$ cat config.mk
export PLATFORM = ihp-sg13g2
export DESIGN_NAME = cordic_phase_encoder_param
export DESIGN_NICKNAME = d
export VERILOG_FILES = /design/src/rtl/cordic_phase_encoder_param.sv
export SDC_FILE = /design/constraint.sdc
export NUM_CORES = 1
export LEC_CHECK = 0
export BUFFER_PORTS_ARGS = -buffer_cell sg13g2_buf_4
export CAP_MARGIN = 20
export CORE_MARGIN = 24
export CORE_UTILIZATION = 50
export CTS_CLUSTER_SIZE = 6
export DETAILED_ROUTE_END_ITERATION = 8
export PLACE_DENSITY_LB_ADDON = 0.3
export SETUP_SLACK_MARGIN = 0.4
export SYNTH_ARGS = -nofsm -noshare
export SYNTH_HDL_FRONTEND = slang
export SYNTH_SLANG_ARGS = --single-unit
$ cat constraint.sdc
create_clock -name iClk -period 4.1 [get_ports iClk]
set_input_delay 0.205 -clock iClk [delete_from_list [all_inputs] [get_ports iClk]]
set_output_delay 0.205 -clock iClk [all_outputs]
set_load 0.02 [all_outputs]
$ cat src/rtl/cordic_phase_encoder_param.sv
`default_nettype none
// ============================================================================
//  Module   : cordic_phase_encoder_param
//  Brief    : CORDIC phase front end. Folds a phase word to octant plus
//             residual, then greedily decomposes the residual into signed
//             power-of-two micro-rotation codes, one per cycle, and writes
//             each code (tagged with channel and octant) into the rotator FIFO.
//  Revision : 1.0 - initial parametrised release
// ============================================================================
module cordic_phase_encoder_param #(
  parameter int PHASE_W    = 24,
  parameter int CH_W       = 2,
  parameter int MAX_STEPS  = 12,
  parameter int EARLY_STOP = 1,
  parameter int TOL_SH     = 0
) (
  input  logic                                    iClk,
  input  logic                                    iReset_n,
  input  logic                                    iData_valid,
  input  logic [PHASE_W-1:0]                      iData,
  input  logic [CH_W-1:0]                         iChan,
  input  logic                                    iFifo_almost_full,
  output logic                                    oReady,
  output logic                                    oBusy,
  output logic [CH_W+6+$clog2(PHASE_W-2)-1:0]     oFifo_data,
  output logic                                    oFifo_write_request
);

  localparam int RES_W  = PHASE_W - 2;
  localparam int F_W    = PHASE_W - 3;
  localparam int ADDR_W = $clog2(RES_W);
  localparam int OUT_W  = CH_W + 6 + ADDR_W;

  localparam logic [1:0] c_IDLE = 2'd0;
  localparam logic [1:0] c_NORM = 2'd1;
  localparam logic [1:0] c_ITER = 2'd2;

  logic [1:0]         r_state;
  logic [PHASE_W-1:0] r_phase;
  logic [CH_W-1:0]    r_chan;
  logic [2:0]         r_oct;
  logic [RES_W:0]     r_res;      // two's complement residual, MSB is sign
  logic [ADDR_W-1:0]  r_cnt;
  logic               r_wr;
  logic [OUT_W-1:0]   r_data;

  logic [RES_W:0]     w_fold;
  logic [RES_W-1:0]   w_mag;
  logic [ADDR_W-1:0]  w_lead;
  logic               w_rnd;
  logic               w_zero;
  logic [ADDR_W-1:0]  w_p;
  logic [RES_W:0]     w_ang;
  logic               w_sign;
  logic [ADDR_W-1:0]  w_addr;
  logic [RES_W:0]     w_res_next;
  logic [RES_W-1:0]   w_next_mag;
  logic               w_final;
  logic               w_tol;
  logic [1:0]         w_last;

  // Fold odd octants so the residual always measures distance from the
  // nearest octant edge in the rotation direction.
  always_comb begin
    w_fold = (RES_W+1)'(r_phase[F_W-1:0]);
    if (r_phase[F_W]) begin
      w_fold = ((RES_W+1)'(1) << F_W) - (RES_W+1)'(r_phase[F_W-1:0]);
    end
  end

  // Leading-one search on |r| with the bit below it used for round-to-nearest.
  always_comb begin
    w_mag  = r_res[RES_W] ? RES_W'(-r_res) : RES_W'(r_res);
    w_lead = '0;
    w_rnd  = 1'b0;
    for (int i = 1; i < RES_W; i++) begin
      if (w_mag[i]) begin
        w_lead = ADDR_W'(i);
        w_rnd  = w_mag[i-1];
      end
    end
  end

  // Digit selection, residual update and last-code classification.
  always_comb begin
    w_zero     = (r_res == '0);
    w_p        = w_lead + ADDR_W'(w_rnd);
    w_ang      = (RES_W+1)'(1) << w_p;
    w_sign     = ~w_zero & r_res[RES_W];
    w_addr     = w_zero ? '1 : (ADDR_W'(RES_W-1) - w_p);
    w_res_next = '0;
    if (!w_zero) begin
      w_res_next = w_sign ? (r_res + w_ang) : (r_res - w_ang);
    end
    w_next_mag = w_res_next[RES_W] ? RES_W'(-w_res_next) : RES_W'(w_res_next);
    w_final    = (r_cnt == ADDR_W'(MAX_STEPS-1));
    w_tol      = (TOL_SH > 0) && (w_next_mag != '0) && ((w_next_mag >> TOL_SH) == '0);
    w_last     = 2'b00;
    if (EARLY_STOP != 0) begin
      if (w_res_next == '0)  w_last = 2'b01;
      else if (w_tol)        w_last = 2'b11;
      else if (w_final)      w_last = 2'b10;
    end else if (w_final) begin
      w_last = (w_res_next == '0) ? 2'b01 : 2'b10;
    end
  end

  // Transaction sequencer: capture, normalise, then emit one code per
  // un-stalled cycle until a terminating last code.
  always_ff @(posedge iClk) begin
    if (!iReset_n) begin
      r_state <= c_IDLE;
      r_phase <= '0;
      r_chan  <= '0;
      r_oct   <= '0;
      r_res   <= '0;
      r_cnt   <= '0;
      r_wr    <= 1'b0;
      r_data  <= '0;
    end else begin
      r_wr <= 1'b0;
      case (r_state)
        c_IDLE: begin
          if (iData_valid) begin
            r_phase <= iData;
            r_chan  <= iChan;
            r_state <= c_NORM;
          end
        end
        c_NORM: begin
          r_oct   <= r_phase[PHASE_W-1 -: 3];
          r_res   <= w_fold;
          r_cnt   <= '0;
          r_state <= c_ITER;
        end
        c_ITER: begin
          if (!iFifo_almost_full) begin
            r_wr   <= 1'b1;
            r_data <= {r_chan, r_oct, w_last, w_sign, w_addr};
            r_res  <= w_res_next;
            r_cnt  <= r_cnt + ADDR_W'(1);
            if (w_last != 2'b00) begin
              r_state <= c_IDLE;
            end
          end
        end
        default: r_state <= c_IDLE;
      endcase
    end
  end

  assign oReady              = iReset_n && (r_state == c_IDLE);
  assign oBusy               = (r_state != c_IDLE);
  assign oFifo_data          = r_data;
  assign oFifo_write_request = r_wr;

endmodule
`default_nettype wire

==> run summary, run 1 <==
row cnt = 41
Die Span Y = 209 um
Slew @ Worst Pin = 0.472 ns
Fill cells = 1415
final hold vios = 0
placer congestion estimate = 0.543
WP data arrival = 3.67 ns
unique cell type count in the Yosys netlist = 33
DR pass1 iterations = 5
GRT overflow = 0
MaxCap Viol Count = 0
Routed wire per std cell = 25.4 um
Layout area overhead = 16.3%
vias in the first global route = 7819
Mean Syn Cell Area = 12.2 um^2
Slew Limit Fails = 0
Num CTS Buffers = 17
CTS root buffer = buf_8
RSZ-0062 raised after global routing = false
max-fanout violation count = 1
die area = 43600 um^2
setup TNS = 0 ns
n_taps = 0
fmax = 285 MHz
Core ar. = 24900 um^2
Seq/Total Area, Yosys = 0.277
crit path max fanout = 8
Rel. slew slack = 0.812
share of cells above drive strength 1 = 0.0767
Starting Density = 0.519
DRT iter0 DRCs = 728
commonest non-fill, non-tap cell in the layout = nand2_1
# setup viols final = 0
Hold/Removal Path Class = input port to flip-flop
CTS Buffer Depth = 2
Via density = 6.77
HPWL Detailed = 24400 um
startpoint types = flip-flop
Mapped Area = 12900 um^2
Min Clock Period, post-route = 3.51 ns
H-tree lvl count = 4
Final Net Count = 1251
cells after synthesis = 1064
# diodes = 0
initial antenna violation count = 0
type of the worst setup path = flip-flop to flip-flop
via count = 8300
status = finished, violations left
GRT Util Overall = 0.0911
first-pass GRT wire length = 48700 um
I/O Pins = 46
ANT nets after route = 0
final period utilization = 0.857
die width = 209 um
CTS tree = built
Worst Skew = 0.0196 ns
Residual DRC = 0
Synth Register Bits = 73
I/O Buffers = 45
Critical Path RT = 4.26 ns
total length of routed wires = 31100 um
Clock Sinks = 73
failing checks = fanout limit
largest net degree at the start of global routing = 17
crit end category = flip-flop
worst skew pair latency = 0.31 ns
clock-pin slew on the worst setup and hold paths = 0.03 ns
most frequent cells in the layout = nand2_1 (125), buf_1 (123), a21oi_1 (109)
synth warn = 1
-- sequential cells by signal (all words and copies together) (netlist names) --
name,flops
r_chan,2
r_oct,3
oFifo_data,13
r_state,2
r_cnt,5
r_res,23
r_phase,24
oFifo_write_request,1
-- critical path: stages, from the launching register on --
cell	delay, ns
dfrbpq_1	0.23
or4_1	0.31
nor3_2	0.18
buf_1	0.17
a21oi_1	0.09
nor4_1	0.23
nand4_1	0.22
a21oi_2	0.19
a21o_1	0.21
buf_2	0.15
mux2_1	0.18
mux2_1	0.14
o21ai_1	0.17
nand4_1	0.18
or4_1	0.28
buf_1	0.18
or2_1	0.14
a221oi_1	0.14
-- what timing repair did --
action / in CTS / in global routing
pin swaps: 1 / 13
endpoints found under the setup margin: 9 / 22
hold buffers: 0 / 0
setup buffers: 2 / 26
resized for setup: 1 / 10
-- cells by family after synthesis --
family | share of synthesized area
flip-flops | 0.277
XOR/XNOR | 0.0449
other | 0.000561
AND/OR/NAND/NOR | 0.351
multiplexers | 0.0196
buffers and inverters | 0.0845
AO/OA/AOI/OAI | 0.223
-- final cells by class --
| cell class | instances | area [um^2] | area share |
|---|---|---|---|
| Tie cell | 73 | 530 | 0.0352 |
| Clock buffer | 17 | 749 | 0.0498 |
| Timing Repair Buffer | 181 | 1690 | 0.113 |
| Inverter | 28 | 152 | 0.0101 |
| Sequential cell | 73 | 3580 | 0.238 |
| Multi-Input combinational cell | 847 | 8300 | 0.552 |
| Clock inverter | 7 | 38.1 | 0.00253 |
-- path summary, 6_finish.rpt --
check              start        end  slack (ns)  depth (start not counted)
min reg2reg  r_phase[22]   r_oct[1]        0.30                          2
min             iChan[1]  r_chan[1]        0.07                          3
max             r_res[0]  r_res[17]        0.59                         17
max reg2reg     r_res[0]  r_res[17]        0.59                         17
-- cells in the mapped netlist --
master	count	area, um^2
a21o_1	17	216
inv_1	28	152
and2_1	22	200
nand3b_1	4	50.8
a21oi_2	1	14.5
xor2_1	13	189
nor2_2	1	10.9
buf_1	93	675
nor2b_1	12	109
tiehi	1	7.26
dfrbpq_1	73	3580
a22oi_1	23	250
nand2b_1	25	227
and3_1	9	114
buf_2	10	90.7
nand2_1	127	922
a21oi_1	111	1010
or3_1	9	114
nand3_1	63	572
nand4_1	27	294
or4_1	10	145
nor4_2	6	131
nor2_1	100	726
buf_4	12	174
o21ai_1	101	916
mux2_1	14	254
a221oi_1	33	479
nor3_2	3	49.0
and4_1	7	102
xnor2_1	27	392
nor3_1	43	390
or2_1	23	209
nor4_1	16	174
-- per-stage QoR --
stage / hold slack (ns) / instance area (um^2) / worst slack (ns) / util / instances
2_1_floorplan: 0.273 / 13500 / 1.05 / - / 1136
3_3_place_gp: 0.280 / 14000 / 0.418 / 0.560 / 1174
3_5_place_dp: 0.289 / 14000 / 0.308 / 0.560 / 1174
4_1_cts: 0.0638 / 14800 / 0.419 / 0.592 / 1200
5_1_grt: 0.0207 / 15000 / 0.358 / 0.604 / 1226
6_report: 0.0712 / 15000 / 0.588 / 0.604 / 1226
-- layer usage --
| metal | wire (um) | vias up | global-route usage |
|---|---|---|---|
| Metal5 | 82 | - | 0 |
| Metal3 | 14200 | 384 | 0.149 |
| Metal2 | 14800 | 3842 | 0.222 |
| Metal1 | - | 4060 | - |
| Metal4 | 2020 | 14 | 0.00128 |
Power of run 1 is not shown: default switching activity piles up to over one toggle a cycle in this logic, so the estimate is an artifact.
==> run 2, diff against run 1 <==
- BUFFER_PORTS_ARGS: -buffer_cell sg13g2_buf_4 -> -buffer_cell sg13g2_buf_2
- PLACE_DENSITY: default -> 0.66
- PLACE_DENSITY_LB_ADDON: 0.3 -> default
==> run 2 against run 1 <==
The run still ends with fanout limit unresolved. Clock skew is 0.015 ns lower. Global-route usage is 0.22 points higher. Worst setup slack worse by 0.032 ns. Critical path type unchanged. Largest cell class unchanged.
==> run summary, run 2 (same netlist as run 1, synthesis figures left out) <==
CTS root buffer = buf_8 (unchanged)
first-pass GRT wire length = 49500 um (was 48700 um)
row cnt = 41 (unchanged)
total length of routed wires = 32100 um (was 31100 um)
reg2reg path depth = 19 (was 17)
fmax = 282 MHz (was 285 MHz)
Placed Cells = 1183 (was 1174)
vias in the first global route = 7929 (was 7819)
Final Net Count = 1268 (was 1251)
failing checks = fanout limit (unchanged)
final period utilization = 0.864 (was 0.857)
H-tree lvl count = 4 (unchanged)
final hold vios = 0 (unchanged)
# diodes = 0 (unchanged)
RSZ-0062 raised after global routing = false (unchanged)
I/O Buffers = 45 (unchanged)
DR pass1 iterations = 5 (unchanged)
RR Endpoint = oFifo_data[6] (was r_res[17])
CTS tree = built (unchanged)
type of the worst setup path = flip-flop to flip-flop (unchanged)
worst skew pair latency = 0.30 ns (was 0.31 ns)
placer congestion estimate = 0.545 (was 0.543)
setup TNS = 0 ns (unchanged)
crit end category = flip-flop (unchanged)
initial antenna violation count = 0 (unchanged)
ANT nets after route = 0 (unchanged)
Slew @ Worst Pin = 0.522 ns (was 0.472 ns)
GRT overflow = 0 (unchanged)
Hold Crit Start = iData[2] (was iChan[1])
largest net degree at the start of global routing = 17 (unchanged)
via count = 8247 (was 8300)
die width = 209 um (unchanged)
MaxCap Viol Count = 0 (unchanged)
largest reg by FF count = r_phase (unchanged)
status = finished, violations left (unchanged)
max reg flops = 24 (unchanged)
max-fanout violation count = 1 (unchanged)
crit path max fanout = 8 (unchanged)
Rel. slew slack = 0.792 (was 0.812)
# setup viols final = 0 (unchanged)
Hold/Removal Path Class = input port to flip-flop (unchanged)
CTS Buffer Depth = 2 (unchanged)
die area = 43600 um^2 (unchanged)
Worst R2R Start = r_res[0] (unchanged)
Final Non-Filler Cells = 1243 (was 1226)
Residual DRC = 0 (unchanged)
Starting Density = 0.519 (unchanged)
fin area = 14900 um^2 (was 15000 um^2)
Layout area overhead = 15.1% (was 16.3%)
HPWL Detailed = 25400 um (was 24400 um)
Clock Sinks = 73 (unchanged)
Worst Skew = 0.00443 ns (was 0.0196 ns)
Core ar. = 24900 um^2 (unchanged)
placed cell area = 13800 um^2 (was 14000 um^2)
share of cells above drive strength 1 = 0.0756 (was 0.0767)
commonest non-fill, non-tap cell in the layout = buf_1 (was nand2_1)
Via density = 6.63 (was 6.77)
Final Util = 0.597 (was 0.604)
hold path cells = 3 (unchanged)
GRT Util Overall = 0.0934 (was 0.0911)
startpoint types = flip-flop (unchanged)
Die Span Y = 209 um (unchanged)
most frequent cells in the layout = buf_1 (140), nand2_1 (125), a21oi_1 (109) (was nand2_1 (125), buf_1 (123), a21oi_1 (109))
Slew Limit Fails = 0 (unchanged)
DRT iter0 DRCs = 701 (was 728)
FF-to-FF setup slack = 0.56 ns (was 0.59 ns)
I/O Pins = 46 (unchanged)
Min Clock Period, post-route = 3.54 ns (was 3.51 ns)
Critical Path RT = 4.28 ns (was 4.26 ns)
WP data arrival = 3.72 ns (was 3.67 ns)
Routed wire per std cell = 25.8 um (was 25.4 um)
clock-pin slew on the worst setup and hold paths = 0.03 ns (about the same)
hold endpoint = r_phase[2] (was r_chan[1])
n_taps = 0 (unchanged)
Num CTS Buffers = 17 (unchanged)
==> run 2: repair_timing <==
action | 4_1_cts | 5_1_grt
gates resized for setup | 0 | 11
setup endpoints to repair | 8 | 22
hold buffers | 0 | 0
setup buffers | 3 | 33
pin swaps | 2 | 18
cloned | 0 | 0
==> run 2: worst max path at each step <==
stage,start,end,slack (ns)
6_report,r_res[0],oFifo_data[6],0.56
5_1_grt,r_res[0],r_res[15],0.35
4_1_cts,r_res[5],oFifo_data[7],0.40
3_5_place_dp,r_res[4],r_res[18],0.34
3_3_place_gp,r_res[4],r_res[18],0.34
2_1_floorplan,r_res[5],r_res[17],1.05
==> run 2: layout make-up <==
class / instances / area (um^2)
clock inverters: 7 / 38.1
tie cells: 73 / 530
multi-input cells: 847 / 8300
inverters: 28 / 152
flip-flops and latches: 73 / 3580
clock buffers: 17 / 749
fillers: 1453 / 10000
repair buffers: 198 / 1550
==> run 2: metrics by stage <==
stage	hold slack (ns)	setup WS [ns]
global placement	0.281	0.335
CTS	0.0657	0.400
finish	0.0852	0.556
detailed placement	0.284	0.343
floorplan	0.273	1.05
global route	0.0704	0.346
==> run 2: critical path, cell delays in order (launching register included) <==
cell      delay (ns)
dfrbpq_1        0.23
nor4_2          0.16
buf_2           0.15
nand3_1         0.09
buf_1           0.16
buf_2           0.15
o21ai_1         0.19
a22oi_1         0.19
buf_1           0.20
nor3_1          0.21
buf_1           0.20
nand2_1         0.12
nor3_1          0.27
a221oi_1        0.23
buf_1           0.11
nand4_1         0.04
nand3_1         0.15
or4_1           0.23
a22oi_1         0.18
a21o_1          0.15
==> run 2: routing by layer <==
layer / vias up / global-route usage / routed length [um]
Metal1: 4078 / - / -
Metal2: 3773 / 0.223 / 15100
Metal3: 377 / 0.155 / 14600
Metal4: 19 / 0.00315 / 2100
Metal5: - / 0 / 184
Power of run 2 is left out for the same reason.
==> run 3, diff against run 2 <==
- CORE_ASPECT_RATIO: default -> 0.8
==> run 3 against run 2 <==
Critical endpoint is now r_res[18]. Clock-buffer cell count unchanged. Critical path depth unchanged. Hold slack improved by 0.0043 ns. The flow still finishes with violations (fanout limit). Via count decreased by 0.32%. Register-to-register slack got worse by 0.05 ns. Maximum frequency decreased by 1.3%. Core utilization decreased by 0.27 points. Global-route usage increased by 0.61 points. Non-clock buffer count increased by 3. Clock skew increased by 0.0042 ns. Sequential cell count unchanged. Die area increased by 0.22%.
==> run summary, run 3 (same netlist as run 1, synthesis figures left out) <==
WP data arrival = 3.75 ns (was 3.72 ns)
GRT overflow = 0 (unchanged)
max-fanout violation count = 1 (unchanged)
Slew Limit Fails = 0 (unchanged)
DR pass1 iterations = 7 (was 5)
worst skew pair latency = 0.29 ns (was 0.30 ns)
Routed wire per std cell = 26.9 um (was 25.8 um)
final period utilization = 0.876 (was 0.864)
CTS root buffer = buf_8 (unchanged)
Critical Path RT = 4.26 ns (was 4.28 ns)
via count = 8221 (was 8247)
startpoint types = flip-flop (unchanged)
Num CTS Buffers = 17 (unchanged)
# diodes = 0 (unchanged)
# setup viols final = 0 (unchanged)
Residual DRC = 0 (unchanged)
Rel. slew slack = 0.818 (was 0.792)
largest reg by FF count = r_phase (unchanged)
type of the worst setup path = flip-flop to flip-flop (unchanged)
setup TNS = 0 ns (unchanged)
Final Util = 0.595 (was 0.597)
crit end category = flip-flop (unchanged)
Hold/Removal Path Class = input port to flip-flop (unchanged)
share of cells above drive strength 1 = 0.0795 (was 0.0756)
Routed Metal4 length = 1680 um (was 2100 um)
clock-pin slew on the worst setup and hold paths = 0.03 ns (about the same)
Core ar. = 25100 um^2 (was 24900 um^2)
vias in the first global route = 7957 (was 7929)
wire length on Metal2 = 15500 um (was 15100 um)
RSZ-0062 raised after global routing = true (was false)
final hold vios = 0 (unchanged)
n_taps = 0 (unchanged)
Via density = 6.60 (was 6.63)
Hold-fix buffers, CTS = 0 (unchanged)
fin area = 14900 um^2 (about the same)
row cnt = 37 (was 41)
placed cell area = 13800 um^2 (about the same)
most frequent cells in the layout = buf_1 (140), nand2_1 (124), a21oi_1 (109) (was buf_1 (140), nand2_1 (125), a21oi_1 (109))
H-tree lvl count = 4 (unchanged)
WL Metal3 = 16200 um (was 14600 um)
failing checks = fanout limit (unchanged)
initial antenna violation count = 0 (unchanged)
Min Clock Period, post-route = 3.59 ns (was 3.54 ns)
CTS Buffer Depth = 2 (unchanged)
fmax = 278 MHz (was 282 MHz)
largest net degree at the start of global routing = 17 (unchanged)
total length of routed wires = 33500 um (was 32100 um)
Worst Skew = 0.00868 ns (was 0.00443 ns)
I/O Buffers = 45 (unchanged)
MaxCap Viol Count = 0 (unchanged)
commonest non-fill, non-tap cell in the layout = buf_1 (unchanged)
I/O Pins = 46 (unchanged)
status = finished, violations left (unchanged)
crit path max fanout = 7 (was 8)
Slew @ Worst Pin = 0.457 ns (was 0.522 ns)
DRT iter0 DRCs = 667 (was 701)
CTS tree = built (unchanged)
die width = 228 um (was 209 um)
final hold slack = 0.0895 ns (was 0.0852 ns)
max reg flops = 24 (unchanged)
Clock Sinks = 73 (unchanged)
Starting Density = 0.515 (was 0.519)
first-pass GRT wire length = 51600 um (was 49500 um)
GRT Util Overall = 0.0995 (was 0.0934)
Layout area overhead = 15.5% (was 15.1%)
ANT nets after route = 0 (unchanged)
Final Net Count = 1271 (was 1268)
HPWL Detailed = 26700 um (was 25400 um)
Die Span Y = 192 um (was 209 um)
placer congestion estimate = 0.542 (was 0.545)
die area = 43700 um^2 (was 43600 um^2)
-- run 3: changes by cell type in the layout (fill, tap and decap cells not counted), sizes merged --
cell  delta
buf      +3
-- run 3: repair_timing --
action,4_1_cts,5_1_grt
setup buffers,1,29
pin swaps,1,16
endpoints found under the setup margin,7,16
gates resized for setup,1,10
-- run 3: final timing paths --
kind | end | slack [ns] | cells past startpoint | startpoint
min reg2reg | oFifo_data[10] | 0.29 | 2 | r_oct[2]
max reg2reg | r_res[18] | 0.51 | 19 | r_res[9]
min | r_phase[2] | 0.09 | 3 | iData[2]
max | r_res[18] | 0.51 | 19 | r_res[9]
-- run 3: cell type report --
type                       instances  area (um^2)
sequential                        73         3580
inverter                          28          154
timing repair buffer             201         1570
clock inverter                     7         38.1
clock buffer                      17          749
multi-input combinational        847         8310
tie                               73          530
fill                            1471        10200
-- run 3: critical path, cell delays in order, from the launching register on --
cell and delay (ns):
dfrbpq_1 0.23, nor4_1 0.26, nand3_1 0.18, buf_2 0.14, o21ai_1 0.16, xnor2_1 0.22, nand4_1 0.16, buf_2 0.12
a21oi_2 0.13, a21oi_1 0.18, nor3_2 0.20, buf_1 0.22, nor2_1 0.13, a221oi_1 0.22, nand4_1 0.19, or4_1 0.27
buf_1 0.15, o21ai_1 0.13, nand2_1 0.08, a21oi_1 0.09
-- run 3: metrics by stage --
stage | cells | setup WS [ns]
detailed placement | 1192 | 0.253
global placement | 1192 | 0.408
CTS | 1217 | 0.421
floorplan | 1136 | 1.05
finish | 1246 | 0.507
global route | 1246 | 0.288
-- run 3: layer usage --
metal,share of wire,vias to the layer above,GRT usage
Metal5,0.0016,-,0
Metal4,0.050,9,0.000405
Metal3,0.48,314,0.176
Metal2,0.46,3809,0.226
Metal1,-,4089,-
Power of run 3 is left out for the same reason.
